### config.mk
export PLATFORM = asap7
export DESIGN_NAME = ra_shadow_stack
export DESIGN_NICKNAME = d
export VERILOG_FILES = /design/src/rtl/ra_shadow_stack.sv
export SDC_FILE = /design/constraint.sdc
export NUM_CORES = 1
export LEC_CHECK = 0
export ABC_CLOCK_PERIOD_IN_PS = 1140
export BUFFER_PORTS_ARGS = -buffer_cell BUFx2_ASAP7_75t_R
export CORE_ASPECT_RATIO = 0.9
export CORE_MARGIN = 1.2
export CORE_UTILIZATION = 43
export CORNER = WC
export CTS_BUF_LIST = BUFx4_ASAP7_75t_R
export CTS_CLUSTER_SIZE = 30
export DETAILED_ROUTE_END_ITERATION = 6
export GPL_TIMING_DRIVEN = 0
export SLEW_MARGIN = 20
export SYNTH_ARGS = -nofsm -noshare
export SYNTH_HDL_FRONTEND = slang
export SYNTH_SLANG_ARGS = --single-unit
export TNS_END_PERCENT = 10
### constraint.sdc
# times in ps, capacitances in fF
create_clock -name clk_i -period 1140 [get_ports clk_i]
set_clock_uncertainty 15 [all_clocks]
set_input_delay 171 -clock clk_i [delete_from_list [all_inputs] [get_ports clk_i]]
set_output_delay 171 -clock clk_i [all_outputs]
set_load 10 [all_outputs]
### src/rtl/ra_shadow_stack.sv
// ra_shadow_stack: circular link stack, oldest entry overwritten when full
module ra_shadow_stack #(
    parameter int DEPTH = 8
) (
    input  logic                     clk_i,
    input  logic                     rst_ni,
    input  logic                     flush_i,
    input  logic                     push_i,
    input  logic                     pop_i,
    input  logic [31:0]              data_i,
    output logic [31:0]              top_o,
    output logic [$clog2(DEPTH):0]   count_o,
    output logic                     pop_ok_o,
    output logic                     overflow_o,
    output logic                     underflow_o
);
    localparam int AW = $clog2(DEPTH);
    localparam int CW = AW + 1;
    logic [31:0]   mem [DEPTH];
    logic [AW-1:0] ptr_q;
    logic [CW-1:0] count_q;
    logic          full;
    logic [AW-1:0] wr_ptr;
    assign pop_ok_o = pop_i && count_q != '0;
    assign full     = count_q == CW'(DEPTH);
    assign top_o    = mem[ptr_q];
    assign count_o  = count_q;
    // a simultaneous pop frees the top slot, so the new link replaces it in place
    assign wr_ptr   = pop_ok_o ? ptr_q : ptr_q + 1'b1;
    // bit 31 is kept so non-encoded links can later be compared raw
    always_ff @(posedge clk_i) begin
        if (push_i && !flush_i) mem[wr_ptr] <= data_i;
    end
    always_ff @(posedge clk_i or negedge rst_ni) begin
        if (!rst_ni) begin
            ptr_q       <= '0;
            count_q     <= '0;
            overflow_o  <= 1'b0;
            underflow_o <= 1'b0;
        end else begin
            overflow_o  <= !flush_i && push_i && !pop_ok_o && full;
            underflow_o <= !flush_i && pop_i && count_q == '0;
            if (flush_i) begin
                ptr_q   <= '0;
                count_q <= '0;
            end else if (push_i && !pop_ok_o) begin
                ptr_q   <= ptr_q + 1'b1;
                count_q <= full ? count_q : count_q + 1'b1;
            end else if (pop_ok_o && !push_i) begin
                ptr_q   <= ptr_q - 1'b1;
                count_q <= count_q - 1'b1;
            end
        end
    end
endmodule

* Yosys cells after proc, flatten, opt, wreduce, memory -nomap -nowiden
Memories as Yosys holds them, arrays and structs flattened.
Index checks and enable logic that the tools add are counted.
W data, S select, Z words.
** Word-level totals
- Bits in registers :: 9
- Output and inout port bits :: 39
- Memories kept :: 1
- Logic and storage cells :: 36
- RAM bits :: 256
- Input port bits :: 37
** Cells by class
- Equal/unequal tests :: 2
- Add/subtract/negate cells :: 4
- Reductions and logical operators :: 15
- Multiplexer cells :: 10
** Memory list
- mem :: depth 8, bits a word 32, rd ports 1, clocked after memory_dff 0, wr ports 1, RTL line 19 : logic [31:0] mem [DEPTH];
** Operator list (count)
- $mux W4 :: 4
- $mux W3 :: 4
- $logic_and A1 B1 Y1 :: 8
- $add A4 B1 Y4 const B :: 1
- $eq A4 B4 Y1 const B :: 1
- $logic_not A4 Y1 :: 1
- $reduce_bool A4 Y1 :: 1
- $sub A4 B1 Y4 const B :: 1
- $add A3 B1 Y3 const B :: 1
- $logic_not A1 Y1 :: 3
- $ne A3 B3 Y1 const B :: 1
- $reduce_bool A3 Y1 :: 1
- $sub A3 B1 Y3 const B :: 1
- $mux W1 :: 2
- $reduce_and A2 Y1 :: 1

* Longest topological paths before layout
- Depth after elaboration :: 6
- Mapped depth :: 9
- Depth with buffers taken out :: 5

* Least setup slack after synthesis
Ideal clock, no wire load.
- Path type :: flip-flop to output port
- From :: reg ptr_q[1]
- To :: out top_o[10]
- Stages on the path, launching flop included :: 8
- Buffers on the path :: 4
- Arrival time :: 410.9 ps
- Setup slack :: 543.1 ps
- Cells stage by stage :: DFFASRHQNx1 > BUFx2 > BUFx2 > BUFx2 > BUFx2 > OA211x2 > AO21x1 > OA21x2
** Between the ends
- Cells in the longest elaborated chain, start to end :: 1
** Ends and longest elaborated chain
- start, declared :: RTL line 20 : logic [AW-1:0] ptr_q;
- start signal, assigned :: RTL line 47 : ptr_q <= ptr_q + 1'b1;
- start signal, assigned :: RTL line 50 : ptr_q <= ptr_q - 1'b1;
- $mem_v2 Z8 W32
- end, declared :: RTL line 11 : output logic [31:0] top_o,
No other way between the ends.

* Worst setup path after layout
Ends and elaborated chain as after synthesis.

==> impl_metrics.tcl <==
set metrics [dict create \
    grt_first_pass_wirelength_microns 6870 \
    layoutNonFillerInstCount 1735 \
    wl_m3_microns 2100 \
    io_pins 76 \
    avgRoutedWirePerCell_microns 2.72 \
    finalWorstSetupSlack_ps 292 \
    period_needed_ps 848 \
    tns_ps 0 \
    syn_avg_cell_area_sq_um 0.130 \
    rows 72 \
    cts_root_buffer "BUFx4" \
    route.m4.wl_microns 425 \
    fmax_mhz 1180 \
    crit_fanout 10 \
    yosys_warnings 1 \
    synth_area_leaders "DFFHQNx1, OA21x2, NAND2x1" \
    cp.arrival_ps 662 \
    place.gp.congestion 0.554 \
    crit_type "register to primary output" \
    postCtsSetupRepairBufs 0 \
    finalHoldViolCount 0 \
    fill_cells 2226 \
    wl_m2_microns 2070 \
    worstSkewPairLatency_ps 148 \
    groute.usage.overall_pct 10.4 \
    first_iter_violations 244 \
    min_period_over_period_pct 74.4 \
    cts_tree "done" \
    worst_pin_slew_ps 132 \
    hold_class "input pin to async pin" \
    worst_path_most_repeated_cell "BUFx2" \
    synth.largest_area_cell "DFFHQNx1" \
    dieArea_sq_um 538 \
    outcome "finished, final reports clean" \
    p_leak_nw 2460 \
    hpwl_microns 3080 \
    power_mw 1.19 \
    slowest_delay_ps 86 \
    crit_path_top_delay_cell "DFFASRHQNx1" \
    die_height_microns 22.1 \
    startpoint_type "register" \
    vdd_drop_max_uv 2430 \
    vias 13300 \
    ctsHoldBuffers 1 \
    port_buffers 73 \
    rsz0062_at_grt "no" \
    antenna_cells 0 \
    maxSlewHeadroom_pct 58.9 \
    required_ps 954 \
    seq_area_frac_synth_pct 42.0 \
    clockBufferDepth 3 \
    syn_area_sq_um 186 \
    die_x_microns 24.3 \
    core_area_sq_um 425 \
    via_per_inst 7.66 \
    overflow 0 \
    synth_top_area_share_pct 40.2 \
    route.detailed.drc 0 \
    p_per_area_mw_per_mm2 5870 \
    crit_chain "BUFx2 > BUFx2 > BUFx2 > BUFx2 > OA211x2 > OR3x1 > OA21x2 > BUFx2" \
    ys_ff_latch 265 \
    dp_cells 1654 \
    cts_buffers 48 \
    yosysUniqueCellTypes 33 \
    drive_gt1_share_pct 43.1 \
    final_core_util_pct 47.9 \
    dp_slack_ps 451 \
    end_kind "primary output" \
    route.final.wire_length_microns 4720 \
    htreeDepth 2 \
    grt_max_degree 14 \
    initial_core_util_pct 43.7 \
    cts_resized 0 \
    final_nets 1598 \
    grt_pass1_vias 11600 \
    maxCapViolations 0 \
    drt_first_pass_iters 4 \
    slew_viol_final 0 \
    netlist_instances 1429 \
    final-setup-viol-count 0 \
    numClockSinks 265 \
    areaGrowthSynthToFinish_pct 9.53 \
    clk_pin_slew_ps 28 \
    antenna_left 0 \
]
-- synth_stat cells --
library cell  count
OR5x1             1
NAND2x1         291
INVx2             1
OA211x2         101
AND2x2           37
BUFx12f          12
BUFx3            11
AOI21x1          37
NAND2x2           1
AO21x2            1
NOR2x1            3
AO21x1           73
OR3x2             1
TIEHIx1           1
OAI21x1           3
OR4x1             5
XNOR2x2           3
INVx3             1
BUFx2            72
OA21x2          263
BUFx4f           15
DFFASRHQNx1       9
OR2x2             1
DFFHQNx1        256
NAND3x1           1
OR3x1            68
AND3x1           39
INVx1           107
AND2x4            1
AND4x1            2
NOR2x2            1
AOI22x1           2
BUFx6f            9
-- cell families after synthesis --
group	after synthesis	synth area share, %
AO/OA/AOI/OAI	480	26.9
AND/OR/NAND/NOR	452	21.5
flip-flops	265	42.0
buffers and inverters	228	9.27
XOR/XNOR	3	0.259
other	1	0.0235
-- routing by layer --
layer / share of wire [%] / track usage (%) / up-vias
M7: 0 / 0 / -
M6: 0 / 0 / 0
M5: 2.6 / 2.18 / 2
M4: 9.0 / 2.73 / 117
M3: 45 / 19.4 / 657
M2: 44 / 26.5 / 7470
M1: - / - / 5050
-- final timing paths --
check | start | slack, ps | depth (start not counted) | endpoint
max | ptr_q[1]$_DFFE_PN0P_ | 292 | 8 | top_o[10]
min | rst_ni | 28 | 2 | ptr_q[2]$_DFFE_PN0P_
max reg2reg | count_o[2]$_DFFE_PN0P_ | 637 | 7 | mem[2][19]$_DFFE_PP_
min reg2reg | mem[1][20]$_DFFE_PP_ | 80 | 2 | mem[1][20]$_DFFE_PP_
max in group asynchronous | rst_ni | 1053 | 2 | underflow_o$_DFF_PN0_
min in group clk_i | data_i[26] | 56 | 2 | mem[5][26]$_DFFE_PP_
-- worst max-delay path: cells and delay by family (launching register included) --
family                 cells  cell delay (ps)
buffers and inverters      5              285
AOI/OAI and AO/OA          2               89
DFF                        1               86
and+or+nand+nor            1               48
-- state kept, by name (all words and copies together) (netlist names) --
name         flops
ptr_q            3
mem            256
underflow_o      1
count_o          4
overflow_o       1
-- final cells by class --
cell class | count | area (sq um) | area share [%]
Tie cell | 9 | 0.394 | 0.193
Timing Repair Buffer | 74 | 5.39 | 2.65
Multi-Input combinational cell | 935 | 90.5 | 44.5
Clock inverter | 10 | 0.627 | 0.308
Sequential cell | 265 | 78.1 | 38.4
Buffer | 119 | 12.4 | 6.10
Inverter | 109 | 4.81 | 2.36
Tap cell | 144 | 4.20 | 2.06
Clock buffer | 70 | 7.14 | 3.51
-- per-stage QoR --
stage / instance area [sq um] / hold slack [ps]
after global placement: 196 / 80.2
final: 204 / 28.5
after global routing: 204 / 15.6
after CTS: 204 / 22.5
after detailed placement: 196 / 80.3
after floorplan: 186 / 77.9
-- where the power goes --
part	switching, mW	internal, mW
registers	0.0607	0.395
logic	0.289	0.279
clock network	0.0807	0.0870
total	0.431	0.761
-- cells in the final DEF (no fill, tap or decap), types with 37 or more instances in the layout --
cell type / synthesis / routed
AND3x1: 39 / 39
DFFHQNx1: 256 / 256
INVx1: 107 / 107
BUFx2: 72 / 146
AO21x1: 73 / 73
AOI21x1: 37 / 37
BUFx4: 0 / 70
OA21x2: 263 / 263
NAND2x1: 291 / 291
OR3x1: 68 / 68
AND2x2: 37 / 37
OA211x2: 101 / 101
(Power assumes the default switching activity.)
